`config.mk`:
```
export PLATFORM = asap7
export DESIGN_NAME = alu_ctrl
export DESIGN_NICKNAME = d
export VERILOG_FILES = /design/src/rtl/alu_ctrl.sv
export SDC_FILE = /design/constraint.sdc
export NUM_CORES = 1
export LEC_CHECK = 0
export ABC_AREA = 1
export BUFFER_PORTS_ARGS = -buffer_cell BUFx2_ASAP7_75t_R
export CORE_MARGIN = 1
export CORE_UTILIZATION = 40
export CORNER = BC
export DETAILED_ROUTE_END_ITERATION = 12
export PLACE_DENSITY = 0.64
export SETUP_SLACK_MARGIN = 10.0
export SYNTH_ARGS = -nofsm -noshare
export SYNTH_HDL_FRONTEND = slang
export SYNTH_SLANG_ARGS = --single-unit
```
`constraint.sdc`:
```
# times in ps, capacitances in fF
create_clock -name clk -period 202 [get_ports clk]
set_input_delay 50.5 -clock clk [delete_from_list [all_inputs] [get_ports clk]]
set_output_delay 50.5 -clock clk [all_outputs]
set_load 10 [all_outputs]
```
`src/rtl/alu_ctrl.sv`:
```
// alu_ctrl - command sequencer wrapped around an external combinational ALU.
//
// Owns a small register file and accepts one command at a time over a
// valid/ready handshake. A load writes an immediate straight into the
// register file. An ALU operation reads two source registers, registers
// them onto the ALU operand ports, lets the ALU settle for one cycle,
// captures its result and flags, then writes the result back.
//
// Ports:
//   clk, rst          clock and synchronous active-high reset
//   cmd_valid/ready   command handshake (ready only while idle)
//   cmd_load          1 = load immediate, 0 = ALU operation
//   cmd_op/shamt      operation code and shift amount, passed to the ALU
//   cmd_use_carry     feed the stored carry flag into alu_carry_in
//   cmd_rd/rs1/rs2    destination and source register addresses
//   cmd_imm           immediate value for loads
//   alu_*  (out)      registered operands and controls for the ALU
//   alu_*  (in)       combinational result and flags from the ALU
//   done              one-cycle pulse while a command retires
//   flag_zero/carry   zero and overflow flags of the last ALU operation
//   rd_addr/rd_data   combinational debug read port of the register file
module alu_ctrl #(
    parameter int WIDTH     = 8,
    parameter int OPERATION = 3,
    parameter int SHIFT     = 3,
    parameter int REG_AW    = 2
) (
    input  logic                 clk,
    input  logic                 rst,
    input  logic                 cmd_valid,
    output logic                 cmd_ready,
    input  logic                 cmd_load,
    input  logic [OPERATION-1:0] cmd_op,
    input  logic [SHIFT-1:0]     cmd_shamt,
    input  logic                 cmd_use_carry,
    input  logic [REG_AW-1:0]    cmd_rd,
    input  logic [REG_AW-1:0]    cmd_rs1,
    input  logic [REG_AW-1:0]    cmd_rs2,
    input  logic [WIDTH-1:0]     cmd_imm,
    output logic [OPERATION-1:0] alu_operation,
    output logic [WIDTH-1:0]     alu_x,
    output logic [WIDTH-1:0]     alu_y,
    output logic [SHIFT-1:0]     alu_shamt,
    output logic                 alu_carry_in,
    input  logic [WIDTH-1:0]     alu_result,
    input  logic                 alu_zero,
    input  logic                 alu_overflow,
    output logic                 done,
    output logic                 flag_zero,
    output logic                 flag_carry,
    input  logic [REG_AW-1:0]    rd_addr,
    output logic [WIDTH-1:0]     rd_data
);

    localparam int NUM_REGS = 1 << REG_AW;

    typedef enum logic [1:0] {
        IDLE = 2'd0,
        EXEC = 2'd1,
        WB   = 2'd2
    } state_t;

    state_t                 r_state;
    state_t                 w_nextState;
    logic                   w_accept;

    logic [WIDTH-1:0]       r_rf [NUM_REGS];
    logic [REG_AW-1:0]      r_rd;
    logic [WIDTH-1:0]       r_wbData;
    logic                   r_isLoad;
    logic                   r_capZero;
    logic                   r_capOvf;
    logic                   r_flagZero;
    logic                   r_flagCarry;

    logic [OPERATION-1:0]   r_aluOp;
    logic [WIDTH-1:0]       r_aluX;
    logic [WIDTH-1:0]       r_aluY;
    logic [SHIFT-1:0]       r_aluShamt;
    logic                   r_aluCarryIn;

    assign cmd_ready     = (r_state == IDLE);
    assign w_accept      = cmd_valid & cmd_ready;
    assign done          = (r_state == WB);
    assign flag_zero     = r_flagZero;
    assign flag_carry    = r_flagCarry;
    assign alu_operation = r_aluOp;
    assign alu_x         = r_aluX;
    assign alu_y         = r_aluY;
    assign alu_shamt     = r_aluShamt;
    assign alu_carry_in  = r_aluCarryIn;
    assign rd_data       = r_rf[rd_addr];

    // Next-state logic: loads skip EXEC because there is nothing for the
    // ALU to compute; every command spends exactly one cycle in WB.
    always_comb begin
        w_nextState = r_state;
        case (r_state)
            IDLE:    if (w_accept) w_nextState = cmd_load ? WB : EXEC;
            EXEC:    w_nextState = WB;
            WB:      w_nextState = IDLE;
            default: w_nextState = IDLE;
        endcase
    end

    // Datapath. Operands are copied out of the register file at accept
    // time, so a writeback to a source register cannot disturb an
    // operation already in flight. The ALU controls keep their value
    // outside accept so the ALU output stays stable between commands.
    always_ff @(posedge clk) begin
        if (rst) begin
            r_state      <= IDLE;
            r_rf         <= '{default: '0};
            r_rd         <= '0;
            r_wbData     <= '0;
            r_isLoad     <= 1'b0;
            r_capZero    <= 1'b0;
            r_capOvf     <= 1'b0;
            r_flagZero   <= 1'b0;
            r_flagCarry  <= 1'b0;
            r_aluOp      <= '0;
            r_aluX       <= '0;
            r_aluY       <= '0;
            r_aluShamt   <= '0;
            r_aluCarryIn <= 1'b0;
        end else begin
            r_state <= w_nextState;
            case (r_state)
                IDLE: begin
                    if (w_accept) begin
                        r_rd     <= cmd_rd;
                        r_isLoad <= cmd_load;
                        if (cmd_load) begin
                            r_wbData <= cmd_imm;
                        end else begin
                            r_aluOp      <= cmd_op;
                            r_aluX       <= r_rf[cmd_rs1];
                            r_aluY       <= r_rf[cmd_rs2];
                            r_aluShamt   <= cmd_shamt;
                            r_aluCarryIn <= cmd_use_carry & r_flagCarry;
                        end
                    end
                end
                EXEC: begin
                    r_wbData  <= alu_result;
                    r_capZero <= alu_zero;
                    r_capOvf  <= alu_overflow;
                end
                WB: begin
                    r_rf[r_rd] <= r_wbData;
                    if (!r_isLoad) begin
                        r_flagZero  <= r_capZero;
                        r_flagCarry <= r_capOvf;
                    end
                end
                default: ;
            endcase
        end
    end

endmodule

```
Yosys cells after proc, flatten, opt, wreduce, memory -nomap -nowiden:

Index checks and enable logic that the tools add are counted.

* $lt $le $gt $ge: 5
* equal/unequal tests: 4
* multiplexer cells: 18
* bitwise logic cells: 8
* reduce and logical (&&, ||, !) cells: 7

Operators with widths (count)
* 8-bit two-way mux: 9
* 8-bit binary-select mux with 2-bit select: 3
* 32-bit bitwise mux: 1
* 8-bit demux with 2-bit select: 1
* 8-bit one-hot mux with 2 select lines: 1
* 3-bit >= comparator, second input constant: 4
* 2-bit NOT with 3-bit output: 4
* 3-bit AND reduction: 2
* 2-bit two-way mux: 2
* 2-bit by 1-bit inequality test with 1-bit output, second input constant: 2
* 2-bit one-hot mux with 2 select lines: 1
* 2-bit AND reduction: 2
* 3-bit by 1-bit less-than comparator with 1-bit output, second input constant: 1
* 1-bit bitwise AND: 2
* 2-bit by 1-bit == test with 1-bit output, second input constant: 1
* 2-bit == test, second input constant: 1
* 2-bit zero test: 1
* 1-bit NOT: 2
* 2-bit nonzero test: 1
* 1-bit logical AND: 1

* flip-flop bits (word level): 72
* input bits: 37
* output and inout port bits: 35
* logic and storage cells: 59

Depth between registers and ports, before layout:

Gate-level depths: netlist of run 1.

* depth in word-level cells: 6
* gate-level depth with buffers: 8
* depth with buffers taken out: 6

Least setup slack after synthesis of run 1:

OpenSTA, ideal clock, no wires.

* kind: in2out
* start: input rd_addr[0]
* end: output rd_data[5]
* arrival: 173.1 ps
* data required time: 151.5 ps
* path slack: -21.6 ps
* stages on the path: 6
* path buffers: 2
* path through: BUFx2 INVx1 BUFx3 AO21x1 AO21x1 NAND2x1

* cells in the longest elaborated chain, start to end: 4

Ends and longest elaborated chain
* from (decl): RTL line 51 `input logic [REG_AW-1:0] rd_addr,`
* 2-bit NOT with 3-bit output (implied by the code): RTL line 92 `assign rd_data = r_rf[rd_addr];`
* 8-bit binary-select mux with 2-bit select: RTL line 92
* 8-bit two-way mux (implied by the code) (2 in series): RTL line 92
* to (decl): RTL line 52 `output logic [WIDTH-1:0] rd_data`

No other way between the ends. The select of a mux whose other input is x is not followed.

Final worst setup path of run 1:

* start: register r_rf[6] in the netlist's numbering
* end: output rd_data[6]

* cells in the longest elaborated chain, start to end: 3

Ends and longest elaborated chain
* from (decl): RTL line 67 `logic [WIDTH-1:0] r_rf [NUM_REGS];`
* from (signal, indexed assignment): RTL line 150 `r_rf[r_rd] <= r_wbData;`
* 8-bit binary-select mux with 2-bit select: RTL line 92
* 8-bit two-way mux (implied by the code) (2 in series): RTL line 92

No other way between the ends. The select of a mux whose other input is x is not followed.

==> results of run 1 <==
routing by layer:
layer | up-vias | part of all wire, % | routed length (um) | GRT usage [%]
M1 | 1943 | - | - | -
M2 | 2485 | 40 | 548 | 17.8
M3 | 185 | 49 | 669 | 15.5
M4 | 46 | 7.1 | 97 | 2.21
M5 | 0 | 3.7 | 50 | 3.00
M6 | 0 | 0 | 0 | 0
M7 | - | 0 | 0 | 0
cell families after synthesis:
group	Yosys count	synth area share (%)
and+or+nand+nor	213	31.1
AOI/OAI and AO/OA	167	27.5
buffers and inverters	97	9.37
DFF	72	32.0
flip-flops by register name, summed over array words and instances, names as in the netlist:
signal / count
r_isLoad: 1
r_capOvf: 1
r_rf: 32
alu_x: 8
flag_carry: 1
r_wbData: 8
alu_y: 8
alu_operation: 3
r_capZero: 1
r_state: 2
alu_shamt: 3
flag_zero: 1
alu_carry_in: 1
r_rd: 2
synth_stat cells:
| library cell | n | share of area [%] |
|---|---|---|
| AO21x1 | 32 | 4.3 |
| BUFx6f | 6 | 1.3 |
| BUFx4 | 1 | 0.16 |
| AOI21x1 | 63 | 11 |
| BUFx2 | 18 | 2.0 |
| INVx2 | 3 | 0.27 |
| NAND2x2 | 13 | 2.9 |
| NOR2x1 | 38 | 5.1 |
| NOR3x2 | 1 | 0.45 |
| NAND3x1 | 8 | 2.0 |
| AND2x2 | 4 | 0.53 |
| NAND2x1 | 124 | 17 |
| DFFHQNx1 | 72 | 32 |
| OA21x2 | 38 | 5.9 |
| NAND3x2 | 1 | 0.45 |
| INVx1 | 56 | 3.7 |
| AND3x1 | 24 | 3.2 |
| BUFx3 | 10 | 1.3 |
| BUFx4f | 3 | 0.53 |
| OAI21x1 | 34 | 6.1 |
final cells by class:
cell class                 count  share of cell area (%)
multi-input combinational    380                    49.7
sequential                    72                    26.9
clock inverter                 1                  0.0930
clock buffer                  14                    2.36
inverter                      59                    3.42
timing repair buffer         123                    14.0
tap                           94                    3.50
worst max-delay path by stage:
stage / to / from / slack [ps] / cells after the start
finish: rd_data[6] / r_rf[6]$_SDFFE_PP0P_ / -4 / 4
global route: rd_data[0] / r_rf[24]$_SDFFE_PP0P_ / -10 / 4
CTS: rd_data[0] / r_rf[24]$_SDFFE_PP0P_ / -5 / 4
detailed placement: rd_data[2] / rd_addr[0] / -6 / 6
global placement: rd_data[1] / rd_addr[0] / -4 / 6
floorplan: rd_data[5] / rd_addr[0] / 10 / 6
worst register-to-register path, stage by stage (launching register included):
cell	delay, ps
DFFHQNx1	47
BUFx6f	18
BUFx3	19
NAND2x2	13
NOR2x1	11
AOI21x1	16
BUFx4f	27
NAND2x1	16
NAND2x2	10
report_power, final:
part           leakage (uW)  switching, uW  total [uW]  internal, uW
clock               0.00159            191         423           232
combinational        0.0377            194         296           102
sequential           0.0122           8.29         568           559
metrics by stage:
| step | setup slack [ps] | area, um^2 | hold slack (ps) |
|---|---|---|---|
| 6_report | -3.53 | 78.4 | 15.3 |
| 5_1_grt | -10.1 | 78.4 | 11.6 |
| 4_1_cts | -4.72 | 77.9 | 13.5 |
| 3_5_place_dp | -6.06 | 74.6 | 46.4 |
| 3_3_place_gp | -4.14 | 74.6 | 46.3 |
| 2_1_floorplan | 10.1 | 66.2 | 46.6 |
timing repair:
| item | CTS | global route |
|---|---|---|
| setup endpoints to repair | 10 | 15 |
| endpoints found under the hold margin | 0 | 0 |
| gates cloned | 0 | 1 |
| gates resized for setup | 43 | 5 |
| pin swaps | 11 | 5 |
| setup buffers | 4 | 2 |
==> qor.txt, run 1 <==
Final hold violations: 0
Final Max Slew Viols: 0
Share of layout cells above drive strength 1: 34.1%
Peak fanout along the critical path: 2
Hold depth: 3
Syn_area_per_cell: 0.119 um^2
DR pass1 iterations: 2
Final number of setup-violating endpoints: 6
Synthesized flop and latch total: 72
Part of the cycle the worst path needs: 102%
Clk slew on worst S/H paths: 17 ps
Clock skew: 2.48 ps
Root Driver: BUFx4
CP required: 152 ps
Net Count, Synth: 586
Layout area overhead: 19.7%
Die width: 14.8 um
Power Total: 1290 uW
HP Class: primary input to register
RD Place Congestion: 0.585
TritonCTS clock tree: done
CP max stage delay: 42 ps
Vias in the first global route: 4345
Area occupied by multi-input gates: 39.0 um^2
Fmax: 4870 MHz
Yosys cell types: 20
Routed Antenna Nets: 0
Register area share after synthesis: 32.0%
Worst VDD drop: 5.59 mV
Initial cell density of the core: 40.5%
Arr. time, crit path: 155 ps
Worst Hold Endpoint: alu_shamt[2]$_SDFFE_PP0P_
Fillers: 839
Slowest CP cell: DFFHQNx1
DR vias: 4659
Setup CP Type: register to output port
Ys Warns: 1
Mapped Area: 65.5 um^2
Setup WS post-layout: -3.53 ps
Post-route insts no fill: 743
CP Capture Type: output port
Leakage: 0.0515 uW
CP startpoint kind: register
Core area: 162 um^2
Setup TNS: -15.1 ps
FP Rows: 47
Cells on worst reg2reg path: 8
Most frequent cells in the layout: NAND2x1 (116), DFFHQNx1 (64), AOI21x1 (63), BUFx2 (63), INVx1 (54)
Post-Route WL: 1370 um
CP Buf/Inv Count: 1
Initial DRC Count: 71
# IOs: 72
Clock Sinks: 72
Hold path start: cmd_shamt[2]
Congestion Overflow GR: 0
Port bufs: 71
Outcome: complete, but fails checks
Vias per inst: 6.27
Cts bufs inserted: 9
Clock buffer depth: 2
CP top delay family: flip-flops
Number of diodes: 0
Worst slew margin: 73.8%
Tightest Pin Transition: 83.7 ps
Critical Path, Cell by Cell: AO21x1, AO21x2, NAND2x2, BUFx6f
Final Util: 48.5%
First-pass GRT wire length: 2150 um
RR Startpoint: r_state[1]$_SDFFE_PP0P_
Tmin final: 206 ps
Hpwl dp: 1050 um
Max-cap violation count: 0
Mapped Cells: 549
Routed len/inst: 1.84 um
DIE HEIGHT: 14.8 um
Placed cells: 721
CTS Hold Buffers Added: 0
Largest net degree at the start of global routing: 26
Worst-Skew Late Latency: 47 ps
Reg-to-Reg End: alu_operation[0]$_SDFFE_PP0P_
Overall Global Routing Usage: 7.90%
Unrepaired setup endpoints after global routing: true
H-tree depth: 3
Area of the die: 219 um^2
Reg area: 21.1 um^2
Failing checks: setup timing
Commonest non-fill, non-tap cell in the layout: NAND2x1
Drt drc: 0
Final net count: 682
Flop-to-flop setup slack: 18 ps
Power per cell area: 16400 mW/mm^2
No activity file was read; power rests on OpenSTA's default activity.
==> inputs of run 2 (changes only) <==
==> constraint.sdc (replaced) <==
# times in ps, capacitances in fF
create_clock -name clk -period 202 [get_ports clk]
set_input_delay 10.1 -clock clk [delete_from_list [all_inputs] [get_ports clk]]
set_output_delay 10.1 -clock clk [all_outputs]
set_load 10 [all_outputs]
==> run 2 against run 1 <==
The flow now finishes without violations; core utilization grew 1.5 points; register-to-register slack lost 3 ps; critical path type is now register to register; combinational power grew 3%; clock power grew 7.3%; non-clock buffer count grew 50.
==> qor.txt, run 2 (same netlist as run 1, synthesis figures left out) <==
Tightest Pin Transition: 82.0 ps
Worst-Skew Late Latency: 48 ps
Vias per inst: 5.99
Leakage: 0.0508 uW
Max reg flops: 32
Outcome: finished clean
CP startpoint kind: register
FP Rows: 47
Layout area overhead: 23.4%
Initial DRC Count: 88
Crit path top cell by count: BUFx2
HP Class: primary input to register
Setup CP Type: register to register
Peak fanout along the critical path: 12
CP max stage delay: 49 ps
Power per cell area: 16400 mW/mm^2
Routed Antenna Nets: 0
Fillers: 870
Part of the cycle the worst path needs: 92.4%
Clk slew on worst S/H paths: 20 ps
Critical Path, Cell by Cell: BUFx3, NAND2x2, BUFx6f, NAND2x1, OA21x2, BUFx2, AOI21x1, BUFx2
Worst hold margin: 5.56 ps
Congestion Overflow GR: 0
Die width: 14.8 um
First-pass GRT wire length: 2110 um
Port bufs: 71
Clock skew: 3.31 ps
DIE HEIGHT: 14.8 um
Share of layout cells above drive strength 1: 37.3%
Most frequent cells in the layout: BUFx2 (140), NAND2x1 (124), AOI21x1 (63), DFFHQNx1 (61), INVx1 (56)
Commonest non-fill, non-tap cell in the layout: BUFx2
Area occupied by multi-input gates: 38.4 um^2
Vias in the first global route: 4755
Reg area: 21.2 um^2
# IOs: 72
Number of diodes: 0
Clock Sinks: 72
Worst slew margin: 74.4%
DR vias: 4758
Final Max Slew Viols: 0
Area of the die: 219 um^2
Final number of setup-violating endpoints: 0
H-tree depth: 3
Hpwl dp: 932 um
Routed len/inst: 1.59 um
Setup TNS: 0 ps
Final net count: 732
CP Capture Type: register
Drt drc: 0
Cts bufs inserted: 9
Clock buffer depth: 2
Arr. time, crit path: 227 ps
Largest register by flop count: r_rf
Unrepaired setup endpoints after global routing: true
Tmin final: 187 ps
Max-cap violation count: 0
RD Place Congestion: 0.535
Fmax: 5360 MHz
Overall Global Routing Usage: 7.54%
TritonCTS clock tree: done
Post-Route WL: 1260 um
Root Driver: BUFx4
Initial cell density of the core: 40.5%
DR pass1 iterations: 3
Largest net degree at the start of global routing: 25
Final hold violations: 0
Core area: 162 um^2
Worst VDD drop: 3.93 mV
Power Total: 1330 uW
CP required: 242 ps
Slowest CP cell: DFFHQNx2
## run 2: where the power goes
group | switching, uW | internal, uW
Clock | 228 | 226
Sequential | 10.7 | 558
Combinational | 192 | 112
Total | 431 | 896
## run 2: metrics by stage
step | area [um^2] | std cells | util [%] | setup slack (ps)
3_5_place_dp | 71.6 | 692 | 44.3 | 17.8
2_1_floorplan | 65.5 | 549 | - | 30.4
3_3_place_gp | 71.6 | 692 | 44.3 | 20.6
5_1_grt | 80.8 | 794 | 50.0 | 9.62
4_1_cts | 79.8 | 784 | 49.3 | 10.8
6_report | 80.8 | 794 | 50.0 | 15.3
## run 2: final cells by class
cell class	count	share of cell area (%)
clock buffer	11	1.97
clock inverter	5	0.902
inverter	59	3.27
multi-input combinational	380	47.6
sequential	72	26.2
tap	94	3.39
timing repair buffer	173	16.7
## run 2: worst max-delay path, delay by kind of cell (launching register included)
kind,cells,cell delay (ps)
AND/OR/NAND/NOR,2,31
AO/OA/AOI/OAI,2,21
flip-flops,1,49
buffers and inverters,4,74
## run 2: per-layer routing
| metal | global-route usage (%) | vias up | wire (um) | share of wire, % |
|---|---|---|---|---|
| M7 | 0 | - | 0 | 0 |
| M5 | 2.42 | 0 | 38 | 3.0 |
| M2 | 15.8 | 2501 | 497 | 39 |
| M3 | 15.9 | 168 | 638 | 51 |
| M6 | 0 | 0 | 0 | 0 |
| M4 | 2.33 | 45 | 87 | 6.9 |
| M1 | - | 2044 | - | - |
## run 2: path summary, 6_finish.rpt
path / cells after the start / startpoint / slack (ps) / to
setup / recovery: 8 / r_state[1]$_SDFFE_PP0P_ / 15 / r_wbData[4]$_SDFFE_PP0P_
hold / removal: 5 / cmd_rs2[1] / 6 / alu_y[2]$_SDFFE_PP0P_
setup reg to reg: 8 / r_state[1]$_SDFFE_PP0P_ / 15 / r_wbData[4]$_SDFFE_PP0P_
hold reg to reg: 3 / alu_y[3]$_SDFFE_PP0P_ / 47 / alu_y[3]$_SDFFE_PP0P_
## run 2: timing repair
item / CTS / global route
hold buffers: 72 / 0
setup buffers: 2 / 10
endpoints found under the hold margin: 24 / 0
setup endpoints to repair: 2 / 10
pin swaps: 0 / 1
cloned: 2 / 0
resized for setup: 9 / 11
==> inputs of run 3 (changes only) <==
--- a/config.mk
+++ b/config.mk
@@ -12,6 +12,7 @@
 export CORNER = BC
 export DETAILED_ROUTE_END_ITERATION = 12
 export PLACE_DENSITY = 0.64
+export REMOVE_ABC_BUFFERS = 1
 export SETUP_SLACK_MARGIN = 10.0
 export SYNTH_ARGS = -nofsm -noshare
 export SYNTH_HDL_FRONTEND = slang
==> run 3 against run 2 <==
Fmax shrank 0.35%; register-to-register slack gained 2 ps; global-route usage shrank 0.30 points; sequential share of layout area is essentially flat; count of clock-buffer cells in the layout grew 3; clock power grew 26%; sequential cell count is the same; core utilization shrank 0.13 points.
==> qor.txt, run 3 (same netlist as run 1, synthesis figures left out) <==
Setup CP Type: register to output port
Slowest CP cell: DFFHQNx2
Largest net degree at the start of global routing: 26
Commonest non-fill, non-tap cell in the layout: BUFx2
M2 WL: 478 um
Tmin final: 187 ps
Final net count: 725
# IOs: 72
Clock buffer depth: 2
Placed cells: 695
Root Driver: BUFx4
Critical Path, Cell by Cell: INVx3, NOR2x2, BUFx10, BUFx4f
Final hold violations: 0
Peak fanout along the critical path: 16
Core area: 162 um^2
Final Max Slew Viols: 0
CP Capture Type: output port
Post-Route WL: 1190 um
Port bufs: 71
Leakage: 0.0506 uW
Fillers: 879
M3 routed WL: 592 um
M4 WL: 75 um
DR pass1 iterations: 3
Vias per inst: 5.90
TritonCTS clock tree: done
Most frequent cells in the layout: BUFx2 (136), NAND2x1 (124), AOI21x1 (63), DFFHQNx1 (62), INVx1 (56)
Reg area: 21.1 um^2
Worst-Skew Late Latency: 48 ps
Overall Global Routing Usage: 7.23%
Area of the die: 219 um^2
Die width: 14.8 um
Layout area overhead: 23.1%
Final number of setup-violating endpoints: 0
DR vias: 4647
Congestion Overflow GR: 0
Max reg flops: 32
Number of diodes: 0
Tightest Pin Transition: 85.4 ps
Initial cell density of the core: 40.5%
Area occupied by multi-input gates: 38.4 um^2
Unrepaired setup endpoints after global routing: true
CP max stage delay: 48 ps
FP Rows: 47
Routed len/inst: 1.51 um
Cts bufs inserted: 9
First-pass GRT wire length: 2040 um
CP required: 192 ps
Top Metal Used: M5
Clock skew: 3.32 ps
CP startpoint kind: register
Share of layout cells above drive strength 1: 36.5%
Power per cell area: 17900 mW/mm^2
Max-cap violation count: 0
Post-route insts no fill: 787
Worst VDD drop: 5.44 mV
Vias in the first global route: 4609
Hpwl dp: 913 um
Part of the cycle the worst path needs: 92.7%
Outcome: finished clean
DIE HEIGHT: 14.8 um
Largest register by flop count: r_rf
Fmax: 5340 MHz
Clock Sinks: 72
Arr. time, crit path: 177 ps
Initial DRC Count: 79
HP Class: primary input to register
H-tree depth: 3
Drt drc: 0
Worst slew margin: 73.3%
Worst hold margin: 3.94 ps
Clk slew on worst S/H paths: 20 ps
Routed Antenna Nets: 0
RD Place Congestion: 0.514
==> run 3: changes by cell type in the layout (fill, tap and decap cells not counted), sizes merged <==
cell and change:
INV -2, CKINVDC -1, BUF -4
==> run 3: final timing paths <==
path	from	endpoint	slack, ps	cells past startpoint
worst min-delay path	cmd_load	r_state[0]$_SDFFE_PP0P_	4	3
worst max register to register	r_state[1]$_SDFFE_PP0P_	r_wbData[2]$_SDFFE_PP0P_	17	8
worst max-delay path	r_state[0]$_SDFFE_PP0P_	done	15	4
worst min register to register	alu_y[5]$_SDFFE_PP0P_	alu_y[5]$_SDFFE_PP0P_	47	3
==> run 3: repair_timing <==
| action | CTS | global route |
|---|---|---|
| pin swaps | 0 | 0 |
| resized for setup | 5 | 12 |
| setup buffers | 2 | 5 |
| hold buffers | 68 | 0 |
| setup endpoints to repair | 1 | 9 |
| endpoints found under the hold margin | 25 | 0 |
| gates cloned | 1 | 0 |
==> run 3: routing by layer <==
| layer | vias to the layer above | global-route usage [%] |
|---|---|---|
| M1 | 2030 | - |
| M2 | 2430 | 15.1 |
| M3 | 145 | 14.9 |
| M4 | 42 | 2.27 |
| M5 | 0 | 2.90 |
| M6 | 0 | 0 |
| M7 | - | 0 |
==> run 3: final cells by class <==
cell class                      instances  area share (%)
Tap cell                               94            3.40
Sequential cell                        72            26.2
Multi-Input combinational cell        380            47.7
Timing Repair Buffer                  166            16.0
Clock inverter                          2           0.253
Inverter                               59            3.27
Clock buffer                           14            3.20
==> run 3: stage by stage <==
stage          TNS, ps  power (uW)  instance area [um^2]  util (%)  setup slack (ps)
6_report             0        1440                  80.6      49.8              14.7
5_1_grt              0        1480                  80.6      49.8              8.05
4_1_cts              0        1450                  80.0      49.5              10.5
3_5_place_dp         0         857                  71.8      44.4              20.4
3_3_place_gp         0         854                  71.8      44.4              23.2
2_1_floorplan    -3425         778                  62.0         -              -136
==> run 3: worst max-delay path, delay by kind of cell, from the launching register on <==
| kind | cells | cell delay, ps |
|---|---|---|
| buffers and inverters | 3 | 60 |
| flip-flops | 1 | 48 |
| AND/OR/NAND/NOR | 1 | 14 |
==> run 3: where the power goes <==
part / internal (uW) / total, uW / switching [uW]
registers: 558 / 570 / 11.1
logic: 111 / 301 / 190
clock network: 356 / 573 / 217
total: 1030 / 1440 / 418
